<file path="src/rtl/trace_player_if.sv">
// Request/response channel between the trace player and the cache under test.
//   req_valid / req_ready / req_addr : one memory reference per handshake
//   rsp_valid / rsp_hit              : single-cycle hit/miss reply
// Modports:
//   master - trace player side (drives requests, receives responses)
//   slave  - cache side (accepts requests, returns responses)
interface trace_player_if #(
  parameter int REF_W = 32
);
  logic             req_valid;
  logic             req_ready;
  logic [REF_W-1:0] req_addr;
  logic             rsp_valid;
  logic             rsp_hit;

  modport master (
    output req_valid,
    output req_addr,
    input  req_ready,
    input  rsp_valid,
    input  rsp_hit
  );

  modport slave (
    input  req_valid,
    input  req_addr,
    output req_ready,
    output rsp_valid,
    output rsp_hit
  );
endinterface

</file>
<file path="src/rtl/trace_player.sv">
// Trace player: replays trace ROM entries 0..TRACE_LEN-1 into a cache model,
// one outstanding reference at a time, and counts hits, misses and responses.
// Ports:
//   clk, rst          - clock and synchronous active-high reset
//   start             - begin a replay (honoured only when idle or done)
//   trace_addr        - ROM address (driven straight from the index register)
//   trace_ref         - ROM data, valid in the same cycle as trace_addr
//   bus (master)      - req_valid/req_ready/req_addr and rsp_valid/rsp_hit
//   busy, done        - replay in progress / replay finished (held)
//   hit_count, miss_count, ref_count - saturating statistics for this replay
module trace_player #(
  parameter int ADDR_W    = 16,
  parameter int REF_W     = 32,
  parameter int TRACE_LEN = 6,
  parameter int CNT_W     = 16
) (
  input  logic              clk,
  input  logic              rst,
  input  logic              start,
  output logic [ADDR_W-1:0] trace_addr,
  input  logic [REF_W-1:0]  trace_ref,
  trace_player_if.master    bus,
  output logic              busy,
  output logic              done,
  output logic [CNT_W-1:0]  hit_count,
  output logic [CNT_W-1:0]  miss_count,
  output logic [CNT_W-1:0]  ref_count
);

  typedef enum logic [2:0] {
    IDLE,
    FETCH,
    ISSUE,
    WAIT_RSP,
    DONE
  } state_t;

  localparam bit              LEN_ZERO = (TRACE_LEN == 0);
  // One bit wider than the index so TRACE_LEN == 2**ADDR_W is representable.
  localparam logic [ADDR_W:0] LEN_V    = (ADDR_W+1)'(TRACE_LEN);

  state_t             state;
  state_t             state_nxt;
  logic [ADDR_W-1:0]  index;
  logic               req_valid_r;
  logic [REF_W-1:0]   req_addr_r;
  logic               last;

  logic               clr_stats;
  logic               load_req;
  logic               accept;
  logic               count_rsp;
  logic               adv_index;

  function automatic logic [CNT_W-1:0] sat_inc(input logic [CNT_W-1:0] v);
    return (&v) ? v : v + CNT_W'(1);
  endfunction

  assign trace_addr    = index;
  assign bus.req_valid = req_valid_r;
  assign bus.req_addr  = req_addr_r;

  assign last = (({1'b0, index} + (ADDR_W+1)'(1)) == LEN_V);

  always_ff @(posedge clk) begin
    if (rst) begin
      state <= IDLE;
    end else begin
      state <= state_nxt;
    end
  end

  always_comb begin
    state_nxt = state;
    clr_stats = 1'b0;
    load_req  = 1'b0;
    accept    = 1'b0;
    count_rsp = 1'b0;
    adv_index = 1'b0;
    unique case (state)
      IDLE, DONE: begin
        if (start) begin
          clr_stats = 1'b1;
          state_nxt = LEN_ZERO ? DONE : FETCH;
        end
      end
      FETCH: begin
        load_req  = 1'b1;
        state_nxt = ISSUE;
      end
      ISSUE: begin
        if (req_valid_r && bus.req_ready) begin
          accept    = 1'b1;
          state_nxt = WAIT_RSP;
        end
      end
      WAIT_RSP: begin
        if (bus.rsp_valid) begin
          count_rsp = 1'b1;
          // The index is left on the final entry so the ROM address never
          // runs past the end of the trace while done.
          if (last) begin
            state_nxt = DONE;
          end else begin
            adv_index = 1'b1;
            state_nxt = FETCH;
          end
        end
      end
      default: state_nxt = IDLE;
    endcase
  end

  always_ff @(posedge clk) begin
    if (rst) begin
      index       <= '0;
      req_valid_r <= 1'b0;
      req_addr_r  <= '0;
      busy        <= 1'b0;
      done        <= 1'b0;
      hit_count   <= '0;
      miss_count  <= '0;
      ref_count   <= '0;
    end else begin
      busy <= (state_nxt == FETCH) || (state_nxt == ISSUE) || (state_nxt == WAIT_RSP);
      done <= (state_nxt == DONE);

      if (clr_stats) begin
        index      <= '0;
        hit_count  <= '0;
        miss_count <= '0;
        ref_count  <= '0;
      end

      if (load_req) begin
        req_addr_r  <= trace_ref;
        req_valid_r <= 1'b1;
      end

      if (accept) begin
        req_valid_r <= 1'b0;
      end

      if (count_rsp) begin
        ref_count <= sat_inc(ref_count);
        if (bus.rsp_hit) begin
          hit_count <= sat_inc(hit_count);
        end else begin
          miss_count <= sat_inc(miss_count);
        end
      end

      if (adv_index) begin
        index <= index + ADDR_W'(1);
      end
    end
  end

endmodule

</file>
<file path="src/flat_wrapper.sv">
// flat-port wrapper written by rule: the top's interface ports become plain ports
module trace_player_flat 
#(
  parameter int ADDR_W    = 16,
  parameter int REF_W     = 32,
  parameter int TRACE_LEN = 6,
  parameter int CNT_W     = 16
)
  (clk, rst, start, trace_addr, trace_ref, busy, done, hit_count, miss_count, ref_count, bus_req_valid, bus_req_addr, bus_req_ready, bus_rsp_valid, bus_rsp_hit);
  trace_player_if #(.REF_W(REF_W)) bus_i ();
  input  logic clk;
  input  logic rst;
  input  logic start;
  output logic [ADDR_W-1:0] trace_addr;
  input  logic [REF_W-1:0] trace_ref;
  output logic busy;
  output logic done;
  output logic [CNT_W-1:0] hit_count;
  output logic [CNT_W-1:0] miss_count;
  output logic [CNT_W-1:0] ref_count;
  output wire logic [$bits(bus_i.req_valid)-1:0] bus_req_valid;
  output wire logic [$bits(bus_i.req_addr)-1:0] bus_req_addr;
  input wire logic [$bits(bus_i.req_ready)-1:0] bus_req_ready;
  input wire logic [$bits(bus_i.rsp_valid)-1:0] bus_rsp_valid;
  input wire logic [$bits(bus_i.rsp_hit)-1:0] bus_rsp_hit;
  assign bus_req_valid = bus_i.req_valid;
  assign bus_req_addr = bus_i.req_addr;
  assign bus_i.req_ready = bus_req_ready;
  assign bus_i.rsp_valid = bus_rsp_valid;
  assign bus_i.rsp_hit = bus_rsp_hit;
  trace_player #(.ADDR_W(ADDR_W), .REF_W(REF_W), .TRACE_LEN(TRACE_LEN), .CNT_W(CNT_W)) u_core (.clk(clk), .rst(rst), .start(start), .trace_addr(trace_addr), .trace_ref(trace_ref), .bus(bus_i), .busy(busy), .done(done), .hit_count(hit_count), .miss_count(miss_count), .ref_count(ref_count));
endmodule
</file>
<file path="config.mk">
export PLATFORM = ihp-sg13g2
export DESIGN_NAME = trace_player_flat
export DESIGN_NICKNAME = d
export VERILOG_FILES = /design/src/rtl/trace_player_if.sv /design/src/rtl/trace_player.sv /design/src/flat_wrapper.sv
export SDC_FILE = /design/constraint.sdc
export NUM_CORES = 1
export LEC_CHECK = 0
export BUFFER_PORTS_ARGS = -buffer_cell sg13g2_buf_4
export CAP_MARGIN = 10
export CORE_MARGIN = 17
export CORE_UTILIZATION = 55
export DETAILED_ROUTE_END_ITERATION = 8
export PLACE_DENSITY = 0.83
export SYNTH_ARGS = -nofsm -noshare
export SYNTH_HDL_FRONTEND = slang
export SYNTH_SLANG_ARGS = --single-unit
</file>
<file path="constraint.sdc">
create_clock -name clk -period 1.9 [get_ports clk]
set_clock_uncertainty 0.15 [all_clocks]
set_input_delay 0.095 -clock clk [delete_from_list [all_inputs] [get_ports clk]]
set_output_delay 0.095 -clock clk [all_outputs]
set_load 0.02 [all_outputs]
</file>
==> flow_summary_export.csv, run 1 <==
group,metric,value,unit
global_routing,grt_overflow,0,
detailed_routing,initialDrtViolationCount,262,
logic_synthesis,yosys.area.top_type,"dfrbpq_1",
min_path,hp-class,"reg -> reg",
detailed_routing,metal4_length,707,um
clock_tree,cts_tree,"built",
logic_synthesis,synth.top_cell.area_share,51.03,%
power,pwr-share-seq,65.7,%
timing,worstMarginPinSlew,0.4360,ns
clock_tree,cts_sinks,101,
logic_synthesis,synth_area_per_cell,16.24,um^2
clock_tree,clk_latency,0.34,ns
clock_tree,htree_num_levels,4,
global_routing,antenna_found_initial,0,
die,io_pins,137,
die,chipWidth,166.8,um
setup_path,crit_required,1.97,ns
setup_path,worstReg2RegStart,"u_core.trace_addr[5]$_SDFFE_PP0P_",
global_routing,grt_pass1_vias,5175,
place,numPortBuffers,136,
clock_tree,clk_pin_slew,0.04,ns
global_routing,grt_pass1_wl,34940,um
logic_synthesis,syn-instance-count,597,
timing,min_period,1.785,ns
detailed_routing,wl_metal3,9014,um
power,internal_power,0.003742,W
detailed_routing,wl_metal2,12060,um
setup_path,cp-end-kind,"flip-flop",
setup_path,startpoint,"u_core.trace_addr[5]$_SDFFE_PP0P_",
timing,hold_viol_final,0,
timing,tns,0,ns
global_routing,grt_max_degree,17,
logic_synthesis,synth_seq_cells,101,
clock_tree,cts_buffers,17,
die,taps,0,
power,pwr-share-comb,7.6,%
setup_path,worstPathArrival,1.85,ns
min_path,min_from,"u_core.bus.req_addr[6]$_SDFFE_PP0P_",
logic_synthesis,synth_ff_type,"dfrbpq_1",
layout,final_util,78.80,%
layout,drive_above_1_share,18.32,%
detailed_routing,dr.pass1.iters,5,
timing,maxSlewViolCount,0,
detailed_routing,drt_wl_total,21790,um
detailed_routing,wl_per_cell,24.05,um
timing,drv_fanout,1,
place,gp_congestion,0.5389,
logic_synthesis,yosysMostFrequentCell,"nand2_1",
power,ir_worst_vdd,5.033,mV
die,start_util,56.95,%
logic_synthesis,synth_area_leaders,"dfrbpq_1, nand2_1, a21oi_1",
logic_synthesis,seq_area_frac_synth,51.03,%
power,swShare,16.61,%
detailed_routing,dr_total_vias,5210,
setup_path,crit_fanout,8,
place,hpwl,16500,um
die,fp-row-count,34,
timing,grt_setup_unrepaired,"false",
setup_path,r2r_setup_slack,0.12,ns
logic_synthesis,syn_area,9696,um^2
layout,antenna_cells,0,
die,die_h,166.8,um
clock_tree,root_buffer,"buf_4",
power,leakage,327.0,nW
timing,finalCritPeriodShare,93.93,%
timing,fmax,560.3,MHz
detailed_routing,vias_per_cell,5.751,
detailed_routing,route.detailed.drc,0,
power,switchingPower,0.0007452,W
run,drv_cap,0,
layout,fin_nets,935,
setup_path,crit_path_start_kind,"flip-flop",
outcome,outcome,"finished, violations left",
outcome,violations,"fanout limit",
power,clkPwrFrac,26.7,%
global_routing,grt_use_total,10.69,%
layout,area_delta_synth_final,38.38,%
timing,slew_headroom,82.61,%
layout,n_fill_cell,701,
timing,setup_violations,0,
die,die_area,27810,um^2
detailed_routing,ant_nets,0,
power,powerDensity,334.4,nW/um^2
logic_synthesis,yosysWarnings,1,
clock_tree,clockBufferDepth,2,
die,core,17030,um^2
setup_path,criticalPathCategory,"reg -> reg",
logic_synthesis,synthTopCellsByCount,"nand2_1, dfrbpq_1, a21oi_1",
logic_synthesis,synth_cell_types,36,
-- power groups by stage --
stage          Clock, W  Sequential [W]  Combinational [W]
4_1_cts         0.00122         0.00295           0.000332
3_5_place_dp          0         0.00298           0.000279
5_1_grt         0.00130         0.00295           0.000370
6_report        0.00120         0.00295           0.000341
2_1_floorplan         0         0.00300           0.000121
3_3_place_gp          0         0.00298           0.000273
-- through the flow --
stage | hold slack [ns] | std cells | total power (W) | worst slack, ns | area, um^2
5_1_grt | 0.1321 | 906 | 0.004620 | 0.001389 | 13420
2_1_floorplan | 0.05076 | 697 | 0.003119 | 0.3744 | 10420
3_3_place_gp | 0.1152 | 838 | 0.003252 | 0.3049 | 12310
3_5_place_dp | 0.1206 | 838 | 0.003260 | 0.2071 | 12310
6_report | 0.1504 | 906 | 0.004487 | 0.1153 | 13420
4_1_cts | 0.1424 | 906 | 0.004495 | 0.1152 | 13410
-- worst max-delay path, cell delays in order, from the launching register on --
cell and delay (ns):
dfrbpq_1 0.24, or4_1 0.22, or4_1 0.23, o21ai_1 0.13, buf_1 0.16, and2_1 0.11, a21oi_1 0.05, dlygate4sd3_1 0.38
-- placed cells by master (no fill, tap or decap), types with 7 or more instances in the layout --
master,synthesis,routed
nand4_1,25,25
a21o_1,18,18
a21oi_1,70,70
nand3_1,43,43
o21ai_1,36,36
and2_1,12,12
or2_1,8,8
xor2_1,8,8
nor2_1,25,25
buf_1,28,41
nor3_1,11,11
dfrbpq_1,101,101
nand2b_1,14,13
nand2_1,103,103
or3_1,14,14
buf_4,0,138
buf_8,3,16
and3_1,8,8
dlygate4sd3_1,0,40
mux2_1,7,7
inv_1,15,26
tiehi,1,101
-- cell families after synthesis --
logic type,count (synthesis),synth area share (%)
buf+inv,54,5.165
other cells,1,0.07485
flops,101,51.03
xor+xnor,11,1.647
simple gates,292,27.64
mux,7,1.310
compound gates,131,13.13
-- routing by layer --
layer / track usage, % / up-vias / part of all wire, %
Metal4: 0.2773 / 2 / 3.2
Metal5: 0 / - / 0.032
Metal3: 15.37 / 135 / 41
Metal1: - / 2680 / -
Metal2: 28.79 / 2393 / 55
-- final cells by class --
type / instances / area [um^2] / share of cell area, %
Inverter: 15 / 81.65 / 0.6085
Clock inverter: 11 / 59.88 / 0.4462
Clock buffer: 17 / 391.9 / 2.921
Multi-Input combinational cell: 441 / 4246 / 31.64
Timing Repair Buffer: 220 / 2957 / 22.04
Sequential cell: 101 / 4948 / 36.88
Tie cell: 101 / 733.0 / 5.463
-- final timing paths --
check | to | cells past startpoint
setup / recovery | u_core.state[0]$_SDFF_PP0_ | 7
hold / removal | u_core.bus.req_addr[6]$_SDFFE_PP0P_ | 2
hold reg to reg | u_core.bus.req_addr[6]$_SDFFE_PP0P_ | 2
setup reg to reg | u_core.state[0]$_SDFF_PP0_ | 7
-- registers in the layout, indices dropped and copies added (netlist names) --
signal                count
u_core.bus.req_addr      32
u_core.busy               1
u_core.hit_count         16
u_core.trace_addr        16
u_core.miss_count        16
u_core.done               1
u_core.bus.req_valid      1
u_core.ref_count         16
u_core.state              2
-- timing repair --
item,in CTS,in global routing
hold endpoints to repair,61,0
endpoints found under the setup margin,0,1
gates resized for setup,0,1
hold buffers,40,0
setup buffers,0,0
Power figures use the tool's default switching activity.
==> run 2, diff against run 1 <==
- CORE_MARGIN: 17 -> default
- CORE_UTILIZATION: 55 -> 42
- PLACE_DENSITY: 0.83 -> 0.65
==> run 2 against run 1 <==
Effect of this change: the flow still finishes with violations (fanout limit); wire length down 3.2%; worst setup slack better by 0.20 ns; register-to-register slack better by 0.20 ns; largest cell class unchanged.
==> flow_summary_export.csv, run 2 (synthesis gave the netlist of run 1 again) <==
group,metric,value,unit
timing,min_period,1.582,ns
clock_tree,root_buffer,"buf_8",
setup_path,cp-end-kind,"flip-flop",
global_routing,antenna_found_initial,0,
layout,regArea,4948,um^2
place,dp_cells,837,
setup_path,cp_slowest_cell,"nor3_2",
setup_path,r2r_end,"u_core.hit_count[14]$_SDFFE_PP0P_",
global_routing,grt_max_degree,17,
outcome,outcome,"finished, violations left",
global_routing,grt_use_total,8.172,%
timing,hold_viol_final,0,
timing,worstMarginPinSlew,0.2868,ns
detailed_routing,metal4_length,115,um
place,gp_congestion,0.5017,
detailed_routing,vias_per_cell,5.424,
setup_path,worstPathCellList,"nand2b_1 -> nor3_2 -> buf_1 -> and3_1 -> nand3_1 -> a21oi_1",
setup_path,criticalPathCategory,"reg -> reg",
setup_path,worstPathArrival,1.60,ns
timing,tns,0,ns
detailed_routing,route.detailed.drc,0,
setup_path,crit_fanout,8,
layout,largest_reg_flops,32,
clock_tree,htree_num_levels,4,
clock_tree,cts_sinks,101,
detailed_routing,dr.pass1.iters,4,
setup_path,startpoint,"u_core.done$_SDFF_PP0_",
setup_path,worstReg2RegStart,"u_core.done$_SDFF_PP0_",
place,hpwl,16330,um
detailed_routing,initialDrtViolationCount,236,
outcome,violations,"fanout limit",
detailed_routing,drt_wl_total,21090,um
global_routing,grt_pass1_vias,5046,
clock_tree,ctsResizeCount,0,
die,taps,0,
layout,multi_input_area,4240,um^2
layout,antenna_cells,0,
layout,area_delta_synth_final,41.36,%
layout,n_fill_cell,1163,
layout,final_cell_mix,"buf_4, nand2_1, dfrbpq_1, tiehi, a21oi_1",
timing,fmax,632.0,MHz
setup_path,crit_end,"u_core.hit_count[14]$_SDFFE_PP0P_",
detailed_routing,dr_total_vias,4892,
timing,finalCritPeriodShare,83.27,%
timing,fin_ws,0.3178,ns
setup_path,reg2reg_depth,6,
die,io_pins,137,
setup_path,cpPeakStageDelay,0.29,ns
die,start_util,43.36,%
setup_path,r2r_setup_slack,0.32,ns
clock_tree,cts_buffers,17,
layout,drive_above_1_share,18.18,%
clock_tree,cts_tree,"built",
die,chipWidth,186.9,um
layout,final_common_cell,"buf_4",
clock_tree,clk_pin_slew,0.03,ns
timing,maxSlewViolCount,0,
die,die_area,34950,um^2
timing,grt_setup_unrepaired,"false",
power,power,0.005214,W
detailed_routing,wl_per_cell,23.38,um
global_routing,grt_pass1_wl,33130,um
place,place_ws,0.3333,ns
detailed_routing,ant_nets,0,
detailed_routing,wl_metal2,11760,um
detailed_routing,wl_metal3,9219,um
layout,fin_nets,931,
setup_path,crit_required,1.92,ns
die,die_h,186.9,um
clock_tree,clockBufferDepth,2,
timing,setup_violations,0,
clock_tree,clk_latency,0.30,ns
place,numPortBuffers,136,
run,drv_cap,0,
power,leakage,639.4,nW
timing,hold_ws,0.1531,ns
timing,drv_fanout,1,
setup_path,crit_path_start_kind,"flip-flop",
layout,stdcell_count,902,
global_routing,grt_overflow,0,
power,ir_worst_vdd,5.248,mV
die,core,22360,um^2
die,fp-row-count,39,
power,powerDensity,380.4,nW/um^2
timing,slew_headroom,88.56,%
min_path,hp-class,"reg -> reg",
[run 2: cell count changes in the layout (fill, tap and decap cells not counted), sizes merged]
cell,change
dlygate4sd3,-3
buf,-1
[run 2: final cells by class]
type | instances | area share, %
repair buffers | 216 | 21.11
flip-flops and latches | 101 | 36.10
tie cells | 101 | 5.348
clock buffers | 17 | 5.467
multi-input cells | 441 | 30.94
inverters | 15 | 0.5957
clock inverters | 11 | 0.4369
[run 2: worst min-delay path by stage]
stage                                               startpoint                                    to  slack, ns  cells after the start
after detailed placement                         trace_ref[20]  u_core.bus.req_addr[20]$_SDFFE_PP0P_       0.12                      3
after floorplan                                   trace_ref[0]   u_core.bus.req_addr[0]$_SDFFE_PP0P_       0.05                      2
after global placement                           trace_ref[16]  u_core.bus.req_addr[16]$_SDFFE_PP0P_       0.12                      3
final                     u_core.bus.req_addr[30]$_SDFFE_PP0P_  u_core.bus.req_addr[30]$_SDFFE_PP0P_       0.15                      2
after global routing      u_core.bus.req_addr[12]$_SDFFE_PP0P_  u_core.bus.req_addr[12]$_SDFFE_PP0P_       0.17                      2
after CTS                 u_core.bus.req_addr[24]$_SDFFE_PP0P_  u_core.bus.req_addr[24]$_SDFFE_PP0P_       0.15                      2
[run 2: layer usage]
metal,track usage (%),part of all wire [%],vias to the layer above
Metal2,20.92,56,2203
Metal1,-,-,2666
Metal4,0,0.55,0
Metal5,0,0,-
Metal3,12.61,44,23
[run 2: worst max-delay path: cells and delay by family (launching register included)]
kind | cells | cell delay (ns)
AND/OR/NAND/NOR | 4 | 0.76
buffers and inverters | 1 | 0.21
AO/OA/AOI/OAI | 1 | 0.09
flip-flops | 1 | 0.23
[run 2: where the power goes]
part | total [W] | switching [W] | internal (W)
sequential | 0.00295 | 0.0000180 | 0.00294
clock | 0.00193 | 0.000653 | 0.00128
combinational | 0.000329 | 0.000175 | 0.000154
[run 2: timing repair]
item | 4_1_cts | 5_1_grt
setup buffers | 0 | 0
hold buffers | 37 | 0
endpoints found under the hold margin | 43 | 0
endpoints found under the setup margin | 0 | 0
[run 2: metrics by stage]
step                cell area (um^2)  utilization, %
floorplan                      10420               -
global placement               12290           54.97
detailed placement             12290           54.97
CTS                            13710           61.30
global route                   13710           61.30
finish                         13710           61.30
==> run 3, diff against run 2 <==
- PLACE_DENSITY: 0.65 -> 0.68
- clock period: 1.9 -> 1.3 ns (I/O delays scaled with it)
==> run 3 against run 2 <==
Effect of this change: the flow finishes with violations (fanout limit, setup timing); sequential share of layout area is 3.1 points lower; worst setup slack worse by 0.46 ns; flip-flop and latch count unchanged; highest routed layer is now Metal5; cell area increased by 10%; wire length is 15% higher; utilization up 6.3 points; first-iteration DRC count increased by 53%.
==> flow_summary_export.csv, run 3 (synthesis gave the netlist of run 1 again) <==
group,metric,value,unit
outcome,outcome,"finished, violations left",
outcome,violations,"fanout limit, setup timing",
setup_path,worstPathArrival,1.46,ns
setup_path,crit_path_start_kind,"flip-flop",
place,place_ws,-0.05617,ns
layout,regArea,4979,um^2
clock_tree,cts_tree,"built",
layout,antenna_cells,0,
timing,min_period,1.447,ns
layout,n_fill_cell,1086,
detailed_routing,initialDrtViolationCount,362,
global_routing,grt_max_degree,17,
detailed_routing,drt_wl_total,24170,um
timing,finalCritPeriodShare,111.3,%
power,leakage,567.0,nW
clock_tree,root_buffer,"buf_8",
detailed_routing,route.detailed.drc,0,
timing,maxSlewViolCount,0,
clock_tree,cts_sinks,101,
die,taps,0,
detailed_routing,vias_per_cell,5.399,
clock_tree,htree_num_levels,4,
clock_tree,clockBufferDepth,2,
layout,fin_nets,1063,
power,ir_worst_vdd,9.514,mV
layout,final_cell_mix,"buf_4, buf_1, tiehi",
timing,setup_violations,32,
layout,area_delta_synth_final,55.82,%
global_routing,grt_pass1_wl,36850,um
layout,multi_input_area,4422,um^2
die,start_util,43.36,%
timing,drv_fanout,1,
die,fp-row-count,39,
place,hpwl,18240,um
run,drv_cap,0,
power,powerDensity,512.4,nW/um^2
min_path,hp-class,"in -> reg",
detailed_routing,dr.pass1.iters,4,
setup_path,crit_fanout,4,
detailed_routing,wl_per_cell,23.29,um
global_routing,grt_pass1_vias,5539,
timing,slew_headroom,91.26,%
place,numPortBuffers,136,
global_routing,grt_overflow,0,
place,gp_congestion,0.5064,
timing,hold_ws,0.06332,ns
setup_path,criticalPathCategory,"reg -> reg",
clock_tree,clk_latency,0.30,ns
die,die_area,34950,um^2
timing,fmax,691.2,MHz
clock_tree,cts_buffers,17,
clock_tree,clk_pin_slew,0.03,ns
die,die_h,186.9,um
setup_path,cp-end-kind,"flip-flop",
layout,largest_reg_flops,32,
timing,worstMarginPinSlew,0.2191,ns
setup_path,crit_required,1.31,ns
timing,hold_viol_final,0,
detailed_routing,dr_total_vias,5604,
timing,fin_ws,-0.1468,ns
timing,grt_setup_unrepaired,"true",
setup_path,r2r_setup_slack,-0.15,ns
power,power,0.007742,W
global_routing,antenna_found_initial,0,
layout,final_common_cell,"buf_4",
die,core,22360,um^2
global_routing,grt_use_total,9.148,%
layout,drive_above_1_share,25.05,%
detailed_routing,ant_nets,0,
die,chipWidth,186.9,um
die,io_pins,137,
[run 3: routing by layer]
layer | wire [um] | GRT usage [%] | vias up
Metal2 | 14030 | 24.86 | 2525
Metal1 | - | - | 2952
Metal3 | 9574 | 12.98 | 125
Metal4 | 569 | 0.01283 | 2
Metal5 | 3 | 0 | -
[run 3: worst paths after layout]
path	startpoint	end	depth (start not counted)
setup / recovery	u_core.ref_count[3]$_SDFFE_PP0P_	u_core.ref_count[5]$_SDFFE_PP0P_	8
setup reg to reg	u_core.ref_count[3]$_SDFFE_PP0P_	u_core.ref_count[5]$_SDFFE_PP0P_	8
hold reg to reg	u_core.bus.req_addr[10]$_SDFFE_PP0P_	u_core.bus.req_addr[10]$_SDFFE_PP0P_	2
hold / removal	bus_rsp_hit	u_core.miss_count[15]$_SDFFE_PP0P_	7
[run 3: cell type report]
type	count	area share [%]
Tie cell	101	4.852
Timing Repair Buffer	348	26.83
Multi-Input combinational cell	441	29.27
Inverter	15	0.5524
Clock buffer	21	5.152
Sequential cell	101	32.95
Clock inverter	11	0.3963
[run 3: worst max-delay path, cell delays in order (launching register included)]
cell and delay, ns:
dfrbpq_2 0.19, nand4_1 0.11, buf_2 0.11, or4_1 0.22
o21ai_1 0.14, buf_1 0.13, buf_2 0.10, a22oi_1 0.07
o21ai_1 0.09
[run 3: where the power goes]
| part | switching [W] | internal [W] |
|---|---|---|
| registers | 0.0000278 | 0.00429 |
| logic | 0.000277 | 0.000268 |
| clock network | 0.000972 | 0.00190 |
| total | 0.00128 | 0.00646 |
[run 3: metrics by stage]
| step | instances | instance area, um^2 | utilization [%] | TNS, ns |
|---|---|---|---|---|
| after floorplan | 697 | 10500 | - | -1.738 |
| after global placement | 935 | 13180 | 58.95 | -0.01523 |
| after detailed placement | 935 | 13180 | 58.95 | -0.6759 |
| after CTS | 1018 | 14820 | 66.26 | -0.8707 |
| after global routing | 1038 | 15110 | 67.57 | -5.779 |
| final | 1038 | 15110 | 67.57 | -2.254 |
[run 3: repair_timing]
| action | 4_1_cts | 5_1_grt |
|---|---|---|
| resized for setup | 15 | 40 |
| setup endpoints to repair | 34 | 93 |
| endpoints found under the hold margin | 55 | 0 |
| setup buffers | 13 | 28 |
| hold buffers | 38 | 0 |
| pin swaps | 23 | 44 |
| gates cloned | 0 | 0 |
